File: src/rtl/sr_divider_10b5b_pkg.sv
`default_nettype none
// +------------------------------------------------------------------+
// | sr_divider_10b5b_pkg : widths, iteration count, FSM state codes  |
// | Rev 1.0                                                          |
// +------------------------------------------------------------------+
package sr_divider_10b5b_pkg;

  localparam int DVD_W  = 10;
  localparam int DVS_W  = 5;
  localparam int P_W    = 6;
  localparam int N_ITER = 10;
  localparam int CNT_W  = 4;

  localparam logic [CNT_W-1:0] LAST_ITER = CNT_W'(N_ITER - 1);

  typedef enum logic [1:0] {
    ST_IDLE = 2'b00,
    ST_CALC = 2'b01,
    ST_DONE = 2'b10
  } state_e;

endpackage
`default_nettype wire

File: src/rtl/sr_divider_10b5b_fsm.sv
`default_nettype none
// +------------------------------------------------------------------+
// | sr_divider_10b5b_fsm : state register, iteration counter and     |
// | datapath control strobes for the restoring divider. Rev 1.0      |
// +------------------------------------------------------------------+
module sr_divider_10b5b_fsm
  import sr_divider_10b5b_pkg::*;
(
  input  logic clk,
  input  logic rst,
  input  logic btn,
  input  logic dvs_zero,
  output logic ld,
  output logic shift,
  output logic latch_out,
  output logic latch_div0,
  output logic busy,
  output logic done
);

  state_e             state_q, state_d;
  logic [CNT_W-1:0]   cnt_q, cnt_d;

  always_ff @(posedge clk) begin
    if (rst) begin
      state_q <= ST_IDLE;
      cnt_q   <= '0;
    end else begin
      state_q <= state_d;
      cnt_q   <= cnt_d;
    end
  end

  always_comb begin
    state_d    = state_q;
    cnt_d      = cnt_q;
    ld         = 1'b0;
    shift      = 1'b0;
    latch_out  = 1'b0;
    latch_div0 = 1'b0;
    case (state_q)
      ST_IDLE: begin
        if (btn) begin
          ld    = 1'b1;
          cnt_d = '0;
          // A zero divisor skips iteration entirely and reports at once.
          if (dvs_zero) begin
            latch_div0 = 1'b1;
            state_d    = ST_DONE;
          end else begin
            state_d    = ST_CALC;
          end
        end
      end
      ST_CALC: begin
        shift = 1'b1;
        cnt_d = cnt_q + 4'd1;
        if (cnt_q == LAST_ITER) begin
          latch_out = 1'b1;
          state_d   = ST_DONE;
        end
      end
      ST_DONE: begin
        if (!btn) begin
          state_d = ST_IDLE;
        end
      end
      default: begin
        state_d = ST_IDLE;
      end
    endcase
  end

  assign busy = (state_q == ST_CALC);
  assign done = (state_q == ST_DONE);

endmodule
`default_nettype wire

File: src/rtl/sr_divider_10b5b.sv
`default_nettype none
// +------------------------------------------------------------------+
// | sr_divider_10b5b : 10-bit / 5-bit unsigned shift-subtract        |
// | divider, one quotient bit per cycle. Rev 1.0                     |
// +------------------------------------------------------------------+
module sr_divider_10b5b
  import sr_divider_10b5b_pkg::*;
(
  input  logic             CLK,
  input  logic             RST,
  input  logic             BTN,
  input  logic [DVD_W-1:0] DVD,
  input  logic [DVS_W-1:0] DVS,
  output logic [DVD_W-1:0] QUO,
  output logic [DVS_W-1:0] REM,
  output logic             BUSY,
  output logic             DONE,
  output logic             DIV0
);

  logic ld, shift, latch_out, latch_div0;

  sr_divider_10b5b_fsm u_fsm (
    .clk        (CLK),
    .rst        (RST),
    .btn        (BTN),
    .dvs_zero   (DVS == '0),
    .ld         (ld),
    .shift      (shift),
    .latch_out  (latch_out),
    .latch_div0 (latch_div0),
    .busy       (BUSY),
    .done       (DONE)
  );

  logic [P_W-1:0]   p_q, p_d;
  logic [DVD_W-1:0] q_q, q_d;
  logic [DVS_W-1:0] d_q, d_d;
  logic [DVD_W-1:0] quo_q, quo_d;
  logic [DVS_W-1:0] rem_q, rem_d;
  logic             div0_q, div0_d;

  logic [P_W-1:0]   p_sh, p_it;
  logic [DVD_W-1:0] q_it;
  logic             ge;

  always_ff @(posedge CLK) begin
    if (RST) begin
      p_q    <= '0;
      q_q    <= '0;
      d_q    <= '0;
      quo_q  <= '0;
      rem_q  <= '0;
      div0_q <= 1'b0;
    end else begin
      p_q    <= p_d;
      q_q    <= q_d;
      d_q    <= d_d;
      quo_q  <= quo_d;
      rem_q  <= rem_d;
      div0_q <= div0_d;
    end
  end

  // One restoring step: P holds < D, so the shifted P fits in 6 bits.
  always_comb begin
    p_sh = {p_q[P_W-2:0], q_q[DVD_W-1]};
    ge   = (p_sh >= {1'b0, d_q});
    p_it = ge ? (p_sh - {1'b0, d_q}) : p_sh;
    q_it = {q_q[DVD_W-2:0], ge};
  end

  always_comb begin
    p_d    = p_q;
    q_d    = q_q;
    d_d    = d_q;
    quo_d  = quo_q;
    rem_d  = rem_q;
    div0_d = div0_q;
    if (ld) begin
      q_d = DVD;
      d_d = DVS;
      p_d = '0;
    end
    if (shift) begin
      p_d = p_it;
      q_d = q_it;
    end
    // Results move only on entry to DONE and are otherwise held.
    if (latch_out) begin
      quo_d  = q_it;
      rem_d  = p_it[DVS_W-1:0];
      div0_d = 1'b0;
    end
    if (latch_div0) begin
      quo_d  = '1;
      rem_d  = '0;
      div0_d = 1'b1;
    end
  end

  assign QUO  = quo_q;
  assign REM  = rem_q;
  assign DIV0 = div0_q;

endmodule
`default_nettype wire
File: config.mk
export PLATFORM = asap7
export DESIGN_NAME = sr_divider_10b5b
export DESIGN_NICKNAME = d
export VERILOG_FILES = /design/src/rtl/sr_divider_10b5b_pkg.sv /design/src/rtl/sr_divider_10b5b_fsm.sv /design/src/rtl/sr_divider_10b5b.sv
export SDC_FILE = /design/constraint.sdc
export NUM_CORES = 1
export LEC_CHECK = 0
export ABC_CLOCK_PERIOD_IN_PS = 281
export BUFFER_PORTS_ARGS = -buffer_cell BUFx2_ASAP7_75t_R
export CORE_AREA = 0.8 0.8 10.4 10.6
export CORNER = BC
export DETAILED_ROUTE_END_ITERATION = 8
export DIE_AREA = 0 0 11.2 11.4
export SETUP_SLACK_MARGIN = 50.0
export SYNTH_ARGS = -nofsm -noshare
export SYNTH_HDL_FRONTEND = slang
export SYNTH_SLANG_ARGS = --single-unit
File: constraint.sdc
# times in ps, capacitances in fF
create_clock -name CLK -period 281 [get_ports CLK]
set_input_delay 0 -clock CLK [delete_from_list [all_inputs] [get_ports CLK]]
set_output_delay 0 -clock CLK [all_outputs]
set_load 0.5 [all_outputs]
File: asap7_excerpts/config.mk
# From asap7/config.mk (excerpt)
# A value set with ?= is a default, which the design's own settings replace.
export DONT_USE_CELLS          = *x1p*_ASAP7* *xp*_ASAP7*
export DONT_USE_CELLS          += SDF* ICG*
export MIN_ROUTING_LAYER       ?= M2
export MIN_CLK_ROUTING_LAYER   ?= M4
export MAX_ROUTING_LAYER       ?= M7
File: asap7_excerpts/tech.lef
# From asap7/lef/asap7_tech_1x_201209.lef (excerpt)
LAYER M2
  TYPE ROUTING ;
  DIRECTION HORIZONTAL ;
  WIDTH 0.018 ;
  PITCH 0.045 0.036 ;
END M2
LAYER M3
  TYPE ROUTING ;
  DIRECTION VERTICAL ;
  PITCH 0.036 ;
  WIDTH 0.018 ;
END M3
LAYER M4
  TYPE ROUTING ;
  DIRECTION HORIZONTAL ;
  PITCH 0.048 ;
  WIDTH 0.024 ;
END M4
LAYER M5
  TYPE ROUTING ;
  DIRECTION VERTICAL ;
  PITCH 0.048 ;
  WIDTH 0.024 ;
END M5
LAYER M6
  TYPE ROUTING ;
  DIRECTION HORIZONTAL ;
  PITCH 0.064 ;
  WIDTH 0.032 ;
END M6
LAYER M7
  TYPE ROUTING ;
  DIRECTION VERTICAL ;
  PITCH 0.064 ;
  WIDTH 0.032 ;
  TYPE ROUTING ;
  DIRECTION VERTICAL ;
END M7
# From asap7/lef/asap7sc7p5t_28_R_1x_220121a.lef (excerpt)
SITE asap7sc7p5t
  CLASS CORE ;
  SIZE 0.054 BY 0.270 ;
END asap7sc7p5t
File: asap7_excerpts/setRC.tcl
# From asap7/setRC.tcl (excerpt)
# kohm/um and fF/um, for estimates until the routed wires are extracted.
set_layer_rc -layer M2 -resistance 4.62311E-02 -capacitance 1.84542E-01
set_layer_rc -layer M3 -resistance 3.63251E-02 -capacitance 1.53955E-01
set_layer_rc -layer M4 -resistance 2.03083E-02 -capacitance 1.89434E-01
set_layer_rc -layer M5 -resistance 1.93005E-02 -capacitance 1.71593E-01
set_layer_rc -layer M6 -resistance 1.18619E-02 -capacitance 1.76146E-01
set_layer_rc -layer M7 -resistance 1.25311E-02 -capacitance 1.47030E-01
set_wire_rc -signal -resistance 3.23151E-02 -capacitance 1.73323E-01
set_wire_rc -clock -resistance 5.13971E-02 -capacitance 1.44549E-01
File: asap7_excerpts/cells.lib
/* An excerpt, not the whole library; the values are those that the flow read. Cells: for some kinds
   of gate, the type with the most total area after synthesis of the first run. Some cells of the
   worst setup path after layout of the first run are included. Some of that path's arcs have their
   delay table, in full. Where several tables fit an arc's edges, the slowest sets its delay; tables
   that set no delay on this path are left out. The other tables are samples, cut to their first
   index points. Units and nominal conditions, the same in each file, are given once. Other cells,
   attributes and tables are omitted. */
/* asap7/lib/NLDM/asap7sc7p5t_AO_RVT_FF_nldm_211120.lib.gz */
library (asap7sc7p5t_AO_RVT_FF_nldm_211120) {
  delay_model : table_lookup;
  capacitive_load_unit (1,ff);
  leakage_power_unit : "1pW";
  time_unit : "1ps";
  voltage_unit : "1V";
  nom_temperature : 0;
  nom_voltage : 0.77;
  operating_conditions (PVT_0P77V_0C) {
    process : 1;
    temperature : 0;
    voltage : 0.77;
  }
  cell (AO21x1_ASAP7_75t_R) {
    area : 0.08748;
    leakage_power () {
      value : 82.0151;
    }
    pin (Y) {
      direction : output;
      function : "(A1 * A2) + (B)";
    }
    pin (A1) {
      direction : input;
      capacitance : 0.620008;
    }
    pin (A2) {
      direction : input;
      capacitance : 0.634173;
    }
    pin (B) {
      direction : input;
      capacitance : 0.634463;
    }
  }
}
/* asap7/lib/NLDM/asap7sc7p5t_INVBUF_RVT_FF_nldm_220122.lib.gz */
library (asap7sc7p5t_INVBUF_RVT_FF_nldm_211120) {
  cell (INVx1_ASAP7_75t_R) {
    area : 0.04374;
    leakage_power () {
      value : 32.6162;
    }
    pin (Y) {
      direction : output;
      function : "!A";
    }
    pin (A) {
      direction : input;
      capacitance : 0.683716;
    }
  }
}
/* asap7/lib/NLDM/asap7sc7p5t_OA_RVT_FF_nldm_211120.lib.gz */
library (asap7sc7p5t_OA_RVT_FF_nldm_211120) {
  power_lut_template (power_template_7x7_x1) {
    variable_1 : input_transition_time;
    variable_2 : total_output_net_capacitance;
  }
  cell (OA21x2_ASAP7_75t_R) {
    area : 0.10206;
    leakage_power () {
      value : 118.393;
    }
    pin (Y) {
      direction : output;
      function : "(A1 * B) + (A2 * B)";
      internal_power () {
        related_pin : "B";
        when : "(!A1 * A2)";
        rise_power (power_template_7x7_x1) {
          index_1 ("5, 10, 20");
          index_2 ("1.44, 2.88, 5.76");
          values ( \
            "0.2211, 0.231332, 0.242734", \
            "0.215092, 0.224645, 0.236653", \
            "0.210249, 0.217085, 0.221296" \
          );
        }
      }
    }
    pin (A1) {
      direction : input;
      capacitance : 0.618357;
    }
    pin (A2) {
      direction : input;
      capacitance : 0.64849;
    }
    pin (B) {
      direction : input;
      capacitance : 0.636321;
    }
  }
}
/* asap7/lib/NLDM/asap7sc7p5t_SIMPLE_RVT_FF_nldm_211120.lib.gz */
library (asap7sc7p5t_SIMPLE_RVT_FF_nldm_250407) {
  lu_table_template (delay_template_7x7) {
    variable_1 : input_net_transition;
    variable_2 : total_output_net_capacitance;
  }
  cell (AND3x1_ASAP7_75t_R) {
    area : 0.08748;
    cell_leakage_power : 64.4823;
    leakage_power () {
      value : 64.4823;
    }
    pin (Y) {
      direction : output;
      function : "(A * B * C)";
    }
    pin (A) {
      direction : input;
      capacitance : 0.653322;
    }
    pin (B) {
      direction : input;
      capacitance : 0.612447;
    }
    pin (C) {
      direction : input;
      capacitance : 0.645417;
    }
  }
  cell (AND5x1_ASAP7_75t_R) {
    area : 0.11664;
    pin (Y) {
      direction : output;
      function : "(A * B * C * D * E)";
      timing () {
        related_pin : "E";
        timing_sense : positive_unate;
        timing_type : combinational;
        cell_rise (delay_template_7x7) {
          index_1 ("5, 10, 20, 40, 80, 160, 320");
          index_2 ("5.76, 11.52, 23.04, 46.08, 92.16, 184.32, 368.64");
          values ( \
            "43.2578, 59.1709, 89.6439, 150.047, 270.696, 511.982, 994.54", \
            "43.8972, 59.8088, 90.289, 150.695, 271.353, 512.637, 995.199", \
            "44.9093, 60.8201, 91.3055, 151.713, 272.375, 513.65, 996.222", \
            "46.409, 62.3741, 92.8587, 153.265, 273.958, 515.273, 997.767", \
            "48.3382, 64.4848, 95.0437, 155.468, 276.129, 517.412, 999.794", \
            "50.8556, 67.048, 97.7565, 158.387, 279.02, 520.261, 1002.79", \
            "53.7411, 70.4502, 101.435, 162.136, 283.054, 524.286, 1006.66" \
          );
        }
      }
    }
    pin (A) {
      direction : input;
      capacitance : 0.565781;
    }
    pin (B) {
      direction : input;
      capacitance : 0.521039;
    }
    pin (C) {
      direction : input;
      capacitance : 0.519626;
    }
    pin (D) {
      direction : input;
      capacitance : 0.519304;
    }
    pin (E) {
      direction : input;
      capacitance : 0.560405;
    }
  }
  cell (MAJx2_ASAP7_75t_R) {
    area : 0.13122;
    pin (Y) {
      direction : output;
      function : "(A * B) + (A * C) + (B * C)";
      timing () {
        related_pin : "C";
        timing_sense : positive_unate;
        timing_type : combinational;
        when : "(A * !B)";
        cell_rise (delay_template_7x7) {
          index_1 ("5, 10, 20, 40, 80, 160, 320");
          index_2 ("1.44, 2.88, 5.76, 11.52, 23.04, 46.08, 92.16");
          values ( \
            "17.1537, 19.7419, 24.1581, 32.1533, 47.51, 77.9558, 138.705", \
            "18.2485, 20.8352, 25.2554, 33.2554, 48.6157, 79.0622, 139.815", \
            "20.1717, 22.7621, 27.18, 35.1827, 50.5486, 80.9877, 141.749", \
            "23.0946, 25.7364, 30.2163, 38.2822, 53.6787, 84.1276, 144.905", \
            "27.2113, 29.942, 34.5037, 42.6272, 58.0876, 88.5768, 149.359", \
            "32.2836, 35.1887, 39.9032, 48.157, 63.6137, 94.1578, 154.992", \
            "38.1136, 41.3925, 46.5212, 54.9882, 70.6203, 101.191, 162.034" \
          );
        }
      }
    }
    pin (A) {
      direction : input;
      capacitance : 0.660089;
    }
    pin (B) {
      direction : input;
      capacitance : 1.2507;
    }
    pin (C) {
      direction : input;
      capacitance : 1.07706;
    }
  }
}
/* asap7/lib/NLDM/asap7sc7p5t_SEQ_RVT_FF_nldm_220123.lib */
library (asap7sc7p5t_SEQ_RVT_FF_nldm_220123) {
  power_lut_template (passive_power_template_7x1) {
    variable_1 : input_transition_time;
  }
  cell (DFFHQNx1_ASAP7_75t_R) {
    area : 0.2916;
    leakage_power () {
      value : 150.698;
    }
    pin (QN) {
      direction : output;
      function : "IQN";
    }
    pin (CLK) {
      direction : input;
      capacitance : 0.52201;
      internal_power () {
        when : "(!D * !QN)";
        fall_power (passive_power_template_7x1) {
          index_1 ("5, 10, 20");
          values ( \
            "0.729938, 0.724046, 0.718802" \
          );
        }
      }
    }
    pin (D) {
      direction : input;
      capacitance : 0.62135;
    }
    ff (IQN,IQNN) {
      clocked_on : "CLK";
      next_state : "!D";
    }
  }
}
## Word level (Yosys, flattened, before mapping)

Index checks and enable logic that the tools add are counted.

- $add $sub $neg: 2
- $lt $le $gt $ge: 1
- Equal/unequal tests: 6
- Muxes and demuxes: 24
- Reduce and logical (&&, ||, !) cells: 8

Operators by type and width:

| operator | number |
|---|---|
| 2-to-1 mux 10 bit | 4 |
| 2-to-1 mux 5 bit | 3 |
| 2-to-1 mux 1 bit | 10 |
| 2-to-1 mux 2 bit | 4 |
| case mux 4 bit (2 select lines) | 1 |
| greater-or-equal comparator 6 x 5 -> 1 bit | 1 |
| case mux 2 bit (3 select lines) | 1 |
| nonzero test 2 bit | 3 |
| logical NOT 5 bit | 1 |
| subtractor 5 bit | 1 |
| adder 4 x 1 -> 4 bit, second input constant | 1 |
| equality test 4 bit, second input constant | 1 |
| 2-to-1 mux 4 bit | 1 |
| != test 2 bit, second input constant | 2 |
| AND reduction 3 bit | 1 |
| equality test 2 x 1 -> 1 bit, second input constant | 1 |
| equality test 2 bit, second input constant | 1 |
| logical NOT 2 bit | 1 |
| != test 2 x 1 -> 1 bit, second input constant | 1 |
| AND reduction 2 bit | 1 |
| OR reduction 2 bit | 1 |

- Register bits after elaboration: 42
- Input port bits: 18
- Output and inout port bits: 18

## Longest topological paths before layout

Gate-level depths: netlist of the first run.

- Word-level depth: 5
- Depth in mapped cells: 8
- Mapped depth without buffers: 8

## By module

From an unflattened synthesis of the first run, not the netlist that was laid out.

- Cell total of the unflattened synthesis: 252
- Area, all modules: 32.032 um^2

By module, submodules not included:

| module | instances | cells each | area each (um^2) | sequential area each (um^2) |
|---|---|---|---|---|
| sr_divider_10b5b | 1 | 211 | 26.929 | 10.498 |
| sr_divider_10b5b_fsm | 1 | 41 | 5.103 | 1.750 |

## Worst setup path before layout of the first run

OpenSTA, ideal clock, no wires.

- Path type: flip-flop to flip-flop
- From: register d_q[0]
- To: register p_q[3]
- Setup time: 9.2 ps
- Arrival: 205.7 ps
- Data required time: 271.8 ps
- Slack: 66.1 ps
- Stages on the path, launching flop included: 9
- Buffers on the path: 0
- Period minus slack after synthesis: 214.9 ps
- Cell sequence: DFFHQNx1 INVx1 AND2x2 FAx1 FAx1 XOR2x2 AO21x1 XNOR2x2 AO32x1

- Longest elaborated chain between the ends: 3

Ends and longest elaborated chain:

| item | RTL line | text |
|---|---|---|
| from (decl) | sr_divider_10b5b.sv:38 | `logic [DVS_W-1:0] d_q, d_d;` |
| from (signal assigned) | sr_divider_10b5b.sv:51 | `d_q <= '0;` |
| from (signal assigned) | sr_divider_10b5b.sv:58 | `d_q <= d_d;` |
| subtractor 5 bit or greater-or-equal comparator 6 x 5 -> 1 bit (tied branches) | sr_divider_10b5b.sv:69, sr_divider_10b5b.sv:68 |  |
| 2-to-1 mux 5 bit * | sr_divider_10b5b.sv:69 | `p_it = ge ? (p_sh - {1'b0, d_q}) : p_sh;` |
| 2-to-1 mux 5 bit * | sr_divider_10b5b.sv:85 | `if (shift) begin` |
| to (signal assigned) | sr_divider_10b5b.sv:56 | `p_q <= p_d;` |
| to (decl) | sr_divider_10b5b.sv:36 | `logic [P_W-1:0] p_q, p_d;` |

Mark *: on every way between the ends. The rest lies on a longest branch, timed or not.
A chain may end at the register's enable or synchronous reset.

## Worst setup path after layout of the first run

- From: register d_q[0]
- To: register rem_q[0] (netlist: REM[0])

- Longest elaborated chain between the ends: 2

Ends and longest elaborated chain:

| item | RTL line | text |
|---|---|---|
| subtractor 5 bit or greater-or-equal comparator 6 x 5 -> 1 bit (tied branches) | sr_divider_10b5b.sv:69, sr_divider_10b5b.sv:68 |  |
| 2-to-1 mux 5 bit * | sr_divider_10b5b.sv:69 |  |
| to (signal assigned) | sr_divider_10b5b.sv:60 | `rem_q <= rem_d;` |
| to (decl) | sr_divider_10b5b.sv:40 | `logic [DVS_W-1:0] rem_q, rem_d;` |

Marked as above.

## Cells and area after synthesis of the first run, for the excerpt's cell types

Cells by type:

| cell | number | total area (um^2) |
|---|---|---|
| DFFHQNx1 | 42 | 12.247 |
| OA21x2 | 24 | 2.449 |
| INVx1 | 39 | 1.706 |
| AO21x1 | 17 | 1.487 |
| AND3x1 | 15 | 1.312 |
| MAJx2 | 1 | 0.131 |
| AND5x1 | 1 | 0.117 |
| other types (32) | 111 | 12.058 |
| total | 250 | 31.507 |

## Worst setup path after layout of the first run, arc by arc

Extracted parasitics: loads include the wires, and delays are computed at the effective capacitance, not at the whole load.

- Path type: flip-flop to flip-flop
- Launch clock arrival: 40.6 ps

Arcs:

| cell | timing arc | transitions | input wire delay (ps) | input transition (ps) | fanout | load (fF) | cell delay (ps) |
|---|---|---|---|---|---|---|---|
| DFFHQNx1 | CLK to QN | rise to rise | 0.0 | 31.2 | 2 | 1.38 | 43.0 |
| INVx1 | A to Y | rise to fall | 0.0 | 16.8 | 3 | 2.26 | 11.6 |
| AND2x2 | A to Y | fall to fall | 0.1 | 15.3 | 1 | 2.33 | 19.5 |
| FAx1 | A to CON | fall to rise | 0.2 | 10.0 | 1 | 0.82 | 15.9 |
| BUFx3 | A to Y | rise to rise | 0.1 | 28.4 | 4 | 4.31 | 20.3 |
| MAJx2 | C to Y | rise to rise | 0.5 | 12.8 | 2 | 1.90 | 19.6 |
| OAI21x1 | A2 to Y | rise to fall | 0.1 | 11.2 | 5 | 4.30 | 14.4 |
| NAND2x1 | B to Y | fall to rise | 0.6 | 26.0 | 6 | 5.24 | 25.4 |
| AND5x1 | E to Y | rise to rise | 0.4 | 37.7 | 1 | 0.70 | 32.2 |
| OR3x2 | B to Y | rise to rise | 0.1 | 12.4 | 1 | 0.65 | 13.0 |

- Arrival: 257.7 ps
- Data required time: 317.7 ps
- Slack: 60.0 ps

==> results of run 1 <==
## logic make-up (layout without fill, tap and decap cells)
family	count (synthesis)	count (layout)	synth area share (%)
AO/OA/AOI/OAI	80	80	27.76
AND/OR/NAND/NOR	65	65	19.85
buffers and inverters	57	120	10.27
flip-flops	42	42	38.87
adder cells (fa/ha/maj)	3	3	1.712
XOR/XNOR	3	3	1.527
## metal layers
layer	share of wire (%)	track usage [%]	vias up
M1	-	-	969
M2	44	14.94	1247
M3	48	11.65	97
M4	4.9	1.462	27
M5	3.2	2.034	0
M6	0	0	0
M7	0	0	-
## flip-flops by register name, indices dropped and copies added (netlist names)
name / cells
QUO: 10
q_q: 10
REM: 5
d_q: 5
p_q: 5
u_fsm.cnt_q: 4
u_fsm.state_q: 2
DIV0: 1
## worst paths after layout
kind	endpoint	slack, ps	start
max	REM[0]	60	d_q[0]
min	u_fsm.cnt_q[2]	1	RST
max reg2reg	REM[0]	60	d_q[0]
min reg2reg	q_q[9]	42	q_q[9]
## worst max-delay path, delay by kind of cell, from the launching register on
kind | cells | cell delay, ps
compound gates | 1 | 14
simple gates | 4 | 90
flops | 1 | 43
fa+ha+maj | 2 | 35
buf+inv | 2 | 32
## final cells by class
type / count / area (um2) / area share [%]
repair buffers: 68 / 5.001 / 13.04
well taps: 72 / 2.100 / 5.475
clock inverters: 1 / 0.07290 / 0.1901
clock buffers: 7 / 0.8748 / 2.281
inverters: 44 / 2.027 / 5.285
multi-input cells: 151 / 16.02 / 41.79
flip-flops and latches: 42 / 12.25 / 31.94
## report_power, final
group / switching, mW / internal [mW]
clock: 0.0789 / 0.0780
sequential: 0.0110 / 0.239
combinational: 0.0570 / 0.0550
total: 0.147 / 0.372
## per-stage QoR
step,util (%),cell area (um2)
floorplan,-,31.51
global route,41.27,38.35
finish,41.27,38.35
global placement,37.81,35.12
CTS,41.18,38.26
detailed placement,37.81,35.12
## layout by cell type (no fill, tap or decap), drive strengths merged, types with 2 or more instances in the layout
| master | instances |
|---|---|
| BUF | 75 |
| DFFHQN | 42 |
| AO32 | 12 |
| XNOR2 | 2 |
| OR2 | 6 |
| OA211 | 6 |
| OAI21 | 2 |
| NAND2 | 8 |
| NOR2 | 14 |
| AND3 | 16 |
| AND4 | 3 |
| AND2 | 8 |
| INV | 45 |
| OR3 | 6 |
| AO21 | 17 |
| AOI21 | 12 |
| FA | 2 |
| OA21 | 24 |
| AO221 | 3 |
| AOI211 | 2 |
## Yosys cell counts (2+ instances only)
cell / number
AND2x2: 7
AND3x1: 15
AND4x1: 2
AO21x1: 17
AO221x1: 3
AO32x1: 12
AOI211x1: 2
AOI21x1: 12
BUFx2: 7
BUFx3: 2
BUFx4f: 2
BUFx6f: 2
DFFHQNx1: 42
FAx1: 2
INVx1: 39
INVx2: 3
INVx3: 2
NAND2x1: 6
NAND2x2: 2
NOR2x1: 14
OA211x2: 6
OA21x2: 24
OAI21x1: 2
OR2x2: 5
OR3x1: 5
XNOR2x2: 2
## what timing repair did
item,in CTS,in global routing
setup buffers,0,1
setup endpoints to repair,0,2
gates resized for setup,0,0
hold endpoints to repair,29,0
hold buffers,30,0
==> key figures, run 1 <==
Routing
  • M2 WL: 271 um
  • DR WL/cell: 1.603 um
  • Residual DRC: 0
  • Routed vias/inst: 6.078
  • Routed wl M3: 294 um
  • Drt pass-1 iters: 2
  • Post-route ant nets: 0
  • WL final: 617 um
  • M4 WL: 30 um
  • Starting DRT DRC Count: 62
  • Via count: 2,340

Pwr
  • Total power: 518.8 uW
  • Leak: 23.74 nW
  • PwrDens: 13,530 nW/um2
  • Worst-case vdd ir drop: 3838 uV

Global route
  • Total GRT Usage: 6.152%
  • GR Overflow Total: 0
  • Largest net degree at the start of global routing: 19
  • First-pass GRT wire length: 1026 um
  • Vias in the first global route: 2,216

Die
  • Die Y: 11.40 um
  • Die area: 127.7 um2
  • Initial Utilization: 33.91%
  • Core Region: 92.90 um2
  • Num ports: 36
  • Die Wd: 11.20 um
  • Row Count: 36

Placement
  • Setup WS pre-CTS: 54.48 ps
  • I/O Buffers: 35
  • Detail Placement HPWL: 445.1 um
  • Inst Count DP: 346
  • GP Congestion: 0.5217

Clock network
  • CTS buffer count: 5
  • TritonCTS clock tree: done
  • Root Driver: BUFx2
  • H-tree levels: 2
  • Clock Tree Buf Depth: 2
  • Clock sinks: 42
  • Clk Latency, worst-skew pair: 41 ps
  • Clk slew on worst S/H paths: 31 ps

Synth
  • Post-synthesis cell area: 31.51 um2
  • Post-synthesis sequential area ratio: 38.87%
  • Area contributors post-synth: DFFHQNx1 39%, OA21x2 7.8%, INVx1 5.4%, AO21x1 4.7%, AO32x1 4.4%
  • Mapped Avg Cell Area: 0.1260 um2
  • Predominant post-synthesis flop cell: DFFHQNx1
  • Synthesized net count: 270
  • Ys async rst share: 0%
  • Yosys cell types: 39
  • Area leader, netlist: DFFHQNx1
  • Top cell type's share of synthesized area: 38.87%
  • Post-synthesis register bit count: 42
  • Post-Syn Instances: 250
  • Yosys warning total: 1

Worst setup path
  • Worst Path Required: 318 ps
  • Slowest stage delay, CP: 43 ps
  • Worst-path cell chain: INVx1 > AND2x2 > FAx1 > BUFx3 > MAJx2 > OAI21x1 > NAND2x1 > AND5x1 > OR3x2
  • CP Launch Type: flip-flop
  • Slowest CP cell: DFFHQNx1
  • Crit path max fanout: 6
  • WS Path Type: flip-flop to flip-flop
  • Crit end category: flip-flop
  • Worst r2r path cells: 9
  • Arrival time worst endpoint: 258 ps

STA
  • Setup_tns: 0 ps
  • Final hold vios: 0
  • RSZ-0062 raised after global routing: no
  • Max-slew violations: 0
  • Clock Skews: 4.328 ps
  • Tcrit/Tclk final: 78.64%
  • Setup violators final: 0
  • Fmax: 4525 MHz
  • Relative slew slack: 70.15%
  • Final Hold Slack: 1.128 ps
  • Worst-Margin Slew: 95.53 ps
  • Final min period: 221.0 ps
  • Final worst setup slack: 60.02 ps

Job
  • Max-cap violations: 0

Status
  • Status: finished, final reports clean

Min path
  • WHS Path Cells: 5
  • HP Class: primary input to flip-flop

Final layout
  • Share of layout cells above drive strength 1: 43.45%
  • Layout Cells excl Fill: 385
  • Ant diodes: 0
  • # nets final: 332
  • Filler cells: 487
  • Synthesis-to-layout area growth: 21.70%
Power figures use the tool's default switching activity.
==> run 2: changes to the inputs <==
Settings changed: ABC_CLOCK_PERIOD_IN_PS 281 to 210.
Clock period 281 ps to 210 ps, I/O delays scaled along.
==> run 2 against run 1 <==
  * The flow now finishes with violations (negative setup slack)
  * Core utilization increased by 2.8 points
  * Sequential cell count unchanged
  * Die area did not move
  * Clock skew is 1.3 ps lower
  * Cell count up 5.7%
  * Wire length increased by 5.5%
  * First-iteration DRC count down 29%
==> key figures, run 2 (synthesis gave the netlist of run 1 again) <==
Clock network
  • Root Driver: BUFx2 (unchanged)
  • H-tree levels: 2 (unchanged)
  • Clk Latency, worst-skew pair: 40 ps (was 41 ps)
  • Clock Tree Buf Depth: 2 (unchanged)
  • Clk slew on worst S/H paths: 28 ps (was 31 ps)
  • Clock sinks: 42 (unchanged)
  • CTS buffer count: 5 (unchanged)
  • TritonCTS clock tree: done (unchanged)

Routing
  • Routed wl M3: 315 um (was 294 um)
  • Starting DRT DRC Count: 44 (was 62)
  • Residual DRC: 0 (unchanged)
  • DR WL/cell: 1.600 um (was 1.603 um)
  • Drt pass-1 iters: 3 (was 2)
  • WL final: 651 um (was 617 um)
  • M2 WL: 275 um (was 271 um)
  • Routed vias/inst: 6.182 (was 6.078)
  • Post-route ant nets: 0 (unchanged)
  • Via count: 2,516 (was 2,340)
  • M4 WL: 40 um (was 30 um)

Pwr
  • Sw Pwr: 201.3 uW (was 146.9 uW)
  • Sequential power share: 46.7% (was 48.1%)
  • Leak: 27.19 nW (was 23.74 nW)
  • Internal power: 513.3 uW (was 371.8 uW)
  • Comb power frac: 24.8% (was 21.6%)
  • Clk pwr share: 28.5% (was 30.3%)
  • Switching Share: 28.17% (was 28.32%)
  • PwrDens: 17,440 nW/um2 (was 13,530 nW/um2)
  • Worst-case vdd ir drop: 4251 uV (was 3838 uV)

STA
  • Setup_tns: -3.676 ps (was 0 ps)
  • Tcrit/Tclk final: 101.2% (was 78.64%)
  • RSZ-0062 raised after global routing: yes (was no)
  • Final Hold Slack: 2.314 ps (was 1.128 ps)
  • Max-slew violations: 0 (unchanged)
  • Fmax: 4707 MHz (was 4525 MHz)
  • Worst-Margin Slew: 75.69 ps (was 95.53 ps)
  • Final hold vios: 0 (unchanged)
  • Setup violators final: 3 (was 0)
  • Final min period: 212.4 ps (was 221.0 ps)
  • Final worst setup slack: -2.441 ps (was 60.02 ps)
  • Clock Skews: 3.004 ps (was 4.328 ps)
  • Relative slew slack: 76.35% (was 70.15%)

Final layout
  • Most frequent cells in the layout: 68 x BUFx2, 40 x DFFHQNx1, 37 x INVx1 (was 71 x BUFx2, 42 x DFFHQNx1, 39 x INVx1)
  • # nets final: 354 (was 332)
  • Share of layout cells above drive strength 1: 48.96% (was 43.45%)
  • Leading cell type in the layout, fill and taps excluded: BUFx2 (unchanged)
  • Synthesis-to-layout area growth: 30.03% (was 21.70%)
  • Post-route core utilization: 44.10% (was 41.27%)
  • Filler cells: 508 (was 487)
  • Cell area after layout: 40.97 um2 (was 38.35 um2)
  • Ant diodes: 0 (unchanged)

Placement
  • I/O Buffers: 35 (unchanged)
  • GP Congestion: 0.5365 (was 0.5217)
  • Setup WS pre-CTS: -4.781 ps (was 54.48 ps)
  • Detail Placement HPWL: 453.8 um (was 445.1 um)
  • Post-DP Area: 36.22 um2 (was 35.12 um2)

Worst setup path
  • Reg2reg end: REM[0] (unchanged)
  • Worst-path cell chain: INVx1 > AND2x2 > FAx1 > BUFx3 > MAJx2 > OAI21x1 > NAND2x1 > AND5x1 > OR3x2 (unchanged)
  • WS Path Type: flip-flop to flip-flop (unchanged)
  • Arrival time worst endpoint: 245 ps (was 258 ps)
  • Reg2Reg Launch Point: d_q[0] (unchanged)
  • Worst r2r path cells: 9 (unchanged)
  • WP depth: 9 (unchanged)
  • Crit path max-delay family: simple AND/OR/NAND/NOR gates (unchanged)
  • Slowest stage delay, CP: 43 ps (about the same)
  • Worst Path Required: 243 ps (was 318 ps)
  • Worst path bufs/invs: 2 (unchanged)
  • CP Launch Type: flip-flop (unchanged)
  • Slowest CP cell: DFFHQNx1 (unchanged)
  • Crit path max fanout: 5 (was 6)
  • R2r setup slk: -2 ps (was 60 ps)
  • Crit end category: flip-flop (unchanged)

Die
  • Die area: 127.7 um2 (unchanged)
  • Row Count: 36 (unchanged)
  • Die Wd: 11.20 um (unchanged)
  • Initial Utilization: 33.91% (unchanged)
  • Core Region: 92.90 um2 (unchanged)
  • Die Y: 11.40 um (unchanged)
  • Num ports: 36 (unchanged)

Status
  • Status: finished, violations left (was finished, final reports clean)
  • Failing checks: negative setup slack

Min path
  • WHS Path Cells: 4 (was 5)
  • Hold_sp: DVS[2] (was RST)
  • Hold Path End: d_q[2] (was u_fsm.cnt_q[2])
  • HP Class: primary input to flip-flop (unchanged)

Global route
  • GR Overflow Total: 0 (unchanged)
  • Vias in the first global route: 2,376 (was 2,216)
  • Largest net degree at the start of global routing: 18 (was 19)
  • First-pass GRT wire length: 1072 um (was 1026 um)
  • Total GRT Usage: 6.428% (was 6.152%)

Job
  • Max-cap violations: 0 (unchanged)
==> run 2: cell types whose count changed in the layout (fill, tap and decap cells not counted), moves of 2 or more <==
cell,before,now
INVx1,39,37
DFFHQNx2,0,2
BUFx12,0,2
BUFx6f,0,10
DFFHQNx1,42,40
BUFx3,3,17
BUFx2,71,68
==> run 2: worst register-to-register path, stage delays in order, from the launching register on <==
cell	delay, ps
DFFHQNx1	43
INVx1	9
AND2x2	17
FAx1	15
BUFx3	20
MAJx2	20
OAI21x1	15
NAND2x1	23
AND5x1	31
OR3x2	13
==> run 2: metrics by stage <==
| step | total power, mW | cells |
|---|---|---|
| finish | 0.7146 | 407 |
| floorplan | 0.4649 | 250 |
| global placement | 0.4955 | 358 |
| global route | 0.7355 | 407 |
| detailed placement | 0.4968 | 358 |
| CTS | 0.7134 | 404 |
==> run 2: what timing repair did <==
item                       4_1_cts  5_1_grt
pin swaps                       13       15
hold buffers                    28        1
setup endpoints to repair       35       32
setup buffers                    9        2
gates cloned                     1        0
hold endpoints to repair        26        1
gates resized for setup         14        5
==> run 2: final cells by class <==
cell class / count / area [um2] / area share [%]
Timing Repair Buffer: 90 / 7.538 / 18.40
Clock buffer: 7 / 0.8311 / 2.028
Clock inverter: 1 / 0.07290 / 0.1779
Inverter: 44 / 2.100 / 5.125
Multi-Input combinational cell: 151 / 16.05 / 39.18
Sequential cell: 42 / 12.28 / 29.96
Tap cell: 72 / 2.100 / 5.125
==> run 2: power groups by stage <==
stage | Clock, mW | Combinational, mW | Sequential [mW]
finish | 0.203 | 0.177 | 0.334
global route | 0.216 | 0.185 | 0.335
floorplan | 0 | 0.120 | 0.344
global placement | 0 | 0.150 | 0.346
detailed placement | 0 | 0.151 | 0.346
CTS | 0.206 | 0.174 | 0.334
==> run 2: routing by layer <==
metal	up-vias	track usage [%]	share of wire (%)
M7	-	0	0
M6	0	0	0
M5	0	2.065	2.9
M4	27	1.557	6.1
M3	119	12.36	48
M2	1357	15.40	42
M1	1013	-	-
==> run 2: how the worst max path moves through the flow <==
stage	slack, ps	endpoint	start
after global routing	-9	REM[0]	d_q[0]
final	-2	REM[0]	d_q[0]
after detailed placement	-5	REM[2]	d_q[0]
after CTS	-3	REM[0]	d_q[0]
after floorplan	-4	REM[0]	d_q[0]
after global placement	-2	REM[2]	d_q[0]
==> run 3: changes to the inputs <==
Settings changed: PLACE_DENSITY set to 0.64.
==> run 3 against run 2 <==
  * The flow still finishes with violations (negative setup slack)
  * Global-route usage decreased by 0.084 points
  * Critical path depth unchanged
  * Sequential share of layout area decreased by 0.34 points
  * Cell count increased by 1.7%
  * Setup slack improved by 0.51 ps
  * Worst hold slack improved by 1.3 ps
  * Clock skew increased by 0.45 ps
  * Wire length decreased by 2.3%
  * Clock power decreased by 24%
  * Largest cell class unchanged
  * Highest routed layer unchanged
==> key figures, run 3 (synthesis gave the netlist of run 1 again) <==
Global route
  • Grt M3 use: 12.74% (was 12.36%)
  • GR Util M4: 1.239% (was 1.557%)
  • Largest net degree at the start of global routing: 18 (unchanged)
  • Global routing's busiest layer: M2 (unchanged)
  • Vias in the first global route: 2,452 (was 2,376)
  • Total GRT Usage: 6.344% (was 6.428%)
  • Grt M2 use: 14.43% (was 15.40%)
  • GR Overflow Total: 0 (unchanged)
  • First-pass GRT wire length: 1073 um (was 1072 um)

STA
  • Final min period: 211.9 ps (was 212.4 ps)
  • Relative slew slack: 82.55% (was 76.35%)
  • Final Hold Slack: 3.605 ps (was 2.314 ps)
  • Tcrit/Tclk final: 100.9% (was 101.2%)
  • Clock Skews: 3.457 ps (was 3.004 ps)
  • Fmax: 4719 MHz (was 4707 MHz)
  • Max-slew violations: 0 (unchanged)
  • Worst-Margin Slew: 55.85 ps (was 75.69 ps)
  • Setup violators final: 1 (was 3)
  • Final worst setup slack: -1.927 ps (was -2.441 ps)
  • Final hold vios: 0 (unchanged)
  • RSZ-0062 raised after global routing: yes (unchanged)

Routing
  • DR WL/cell: 1.536 um (was 1.600 um)
  • WL final: 636 um (was 651 um)
  • Drt pass-1 iters: 3 (unchanged)
  • Post-route ant nets: 0 (unchanged)
  • Via count: 2,475 (was 2,516)
  • Residual DRC: 0 (unchanged)
  • Starting DRT DRC Count: 71 (was 44)
  • Routed vias/inst: 5.978 (was 6.182)

Final layout
  • Synthesis-to-layout area growth: 31.51% (was 30.03%)
  • Post-route core utilization: 44.60% (was 44.10%)
  • Cell area after layout: 41.44 um2 (was 40.97 um2)
  • Filler cells: 475 (was 508)
  • Most frequent cells in the layout: 71 x BUFx2, 40 x DFFHQNx1, 38 x INVx1 (was 68 x BUFx2, 40 x DFFHQNx1, 37 x INVx1)
  • # nets final: 361 (was 354)
  • Leading cell type in the layout, fill and taps excluded: BUFx2 (unchanged)
  • Ant diodes: 0 (unchanged)
  • Share of layout cells above drive strength 1: 50.00% (was 48.96%)
  • Layout Cells excl Fill: 414 (was 407)

Pwr
  • Comb power frac: 27.9% (was 24.8%)
  • Worst-case vdd ir drop: 3713 uV (was 4251 uV)
  • Clk pwr share: 22.9% (was 28.5%)
  • Sw Pwr: 212.1 uW (was 201.3 uW)
  • PwrDens: 16,320 nW/um2 (was 17,440 nW/um2)
  • Leak: 27.48 nW (was 27.19 nW)
  • Switching Share: 31.37% (was 28.17%)
  • Internal power: 464.0 uW (was 513.3 uW)
  • Sequential power share: 49.3% (was 46.7%)

Clock network
  • Clk slew on worst S/H paths: 31 ps (was 28 ps)
  • Clock sinks: 42 (unchanged)
  • TritonCTS clock tree: done (unchanged)
  • H-tree levels: 2 (unchanged)
  • Clk Latency, worst-skew pair: 41 ps (was 40 ps)
  • Clock Tree Buf Depth: 2 (unchanged)
  • Root Driver: BUFx2 (unchanged)
  • CTS buffer count: 5 (unchanged)

Die
  • Core Region: 92.90 um2 (unchanged)
  • Die Wd: 11.20 um (unchanged)
  • Die Y: 11.40 um (unchanged)
  • Initial Utilization: 33.91% (unchanged)
  • Die area: 127.7 um2 (unchanged)
  • Row Count: 36 (unchanged)
  • Num ports: 36 (unchanged)

Placement
  • Detail Placement HPWL: 444.5 um (was 453.8 um)
  • I/O Buffers: 35 (unchanged)
  • Inst Count DP: 356 (was 358)
  • GP Congestion: 0.5464 (was 0.5365)
  • Setup WS pre-CTS: -7.034 ps (was -4.781 ps)
  • Post-DP Area: 36.10 um2 (was 36.22 um2)

Worst setup path
  • Worst r2r path cells: 9 (unchanged)
  • Crit end category: flip-flop (unchanged)
  • Worst Path Required: 246 ps (was 243 ps)
  • Reg2reg end: REM[0] (unchanged)
  • WS Path Type: flip-flop to flip-flop (unchanged)
  • R2r setup slk: -2 ps (about the same)
  • Crit path max fanout: 5 (unchanged)
  • Reg2Reg Launch Point: d_q[0] (unchanged)
  • Worst-path cell chain: INVx1 > AND2x2 > FAx1 > BUFx3 > MAJx2 > OAI21x1 > NAND2x1 > AND5x1 > OR3x2 (unchanged)
  • Slowest CP cell: DFFHQNx1 (unchanged)
  • Slowest stage delay, CP: 43 ps (about the same)
  • Arrival time worst endpoint: 248 ps (was 245 ps)
  • CP Launch Type: flip-flop (unchanged)

Min path
  • HP Class: primary input to flip-flop (unchanged)
  • Hold Path End: p_q[4] (was d_q[2])
  • Hold_sp: BTN (was DVS[2])
  • WHS Path Cells: 4 (unchanged)

Job
  • Max-cap violations: 0 (unchanged)

Status
  • Failing checks: negative setup slack (unchanged)
  • Status: finished, violations left (unchanged)
==> run 3: cell count changes in the layout (fill, tap and decap cells not counted), sizes merged <==
cell,change
BUF,+3
INV,+3
NAND2,+1
==> run 3: critical path: cells and delay by family (launching register included) <==
family	cells	cell delay, ps
AND/OR/NAND/NOR	4	85
adder cells (fa/ha/maj)	2	34
buffers and inverters	2	30
flip-flops	1	43
AO/OA/AOI/OAI	1	14
==> run 3: power by group through the flow <==
stage / registers (mW) / clock network [mW] / logic (mW)
2_1_floorplan: 0.344 / 0 / 0.120
3_3_place_gp: 0.346 / 0 / 0.148
3_5_place_dp: 0.346 / 0 / 0.149
4_1_cts: 0.333 / 0.158 / 0.184
5_1_grt: 0.334 / 0.166 / 0.197
6_report: 0.333 / 0.155 / 0.188
==> run 3: through the flow <==
stage	total power, mW	setup TNS, ps
2_1_floorplan	0.4649	-6.744
3_3_place_gp	0.4939	-8.435
3_5_place_dp	0.4946	-19.56
4_1_cts	0.6748	-0.2798
5_1_grt	0.6972	-47.10
6_report	0.6761	-1.927
==> run 3: how the worst max path moves through the flow <==
stage / start / endpoint / slack, ps
after floorplan: d_q[0] / REM[0] / -4
after global placement: d_q[0] / REM[2] / -4
after detailed placement: d_q[0] / REM[2] / -7
after CTS: d_q[0] / REM[0] / -0.3
after global routing: d_q[0] / REM[0] / -9
final: d_q[0] / REM[0] / -2
==> run 3: what timing repair did <==
action                                  4_1_cts  5_1_grt
pin swaps                                    17       13
gates cloned                                  1        1
gates resized for setup                       9        4
setup buffers                                15        2
endpoints found under the setup margin       34       25
hold buffers                                 31        0
endpoints found under the hold margin        31        0
==> run 3: final cells by class <==
type / instances / area (um2) / area share [%]
Timing Repair Buffer: 95 / 7.873 / 19.00
Clock buffer: 5 / 0.3645 / 0.8797
Sequential cell: 42 / 12.28 / 29.63
Timing Repair inverter: 1 / 0.05832 / 0.1407
Multi-Input combinational cell: 152 / 16.42 / 39.62
Tap cell: 72 / 2.100 / 5.067
Inverter: 44 / 2.100 / 5.067
Clock inverter: 3 / 0.2479 / 0.5982
==> run 3: per-layer routing <==
| layer | up-vias | wire [um] |
|---|---|---|
| M1 | 1028 | - |
| M2 | 1304 | 266 |
| M3 | 115 | 305 |
| M4 | 28 | 40 |
| M5 | 0 | 23 |
| M6 | 0 | 0 |
| M7 | - | 0 |
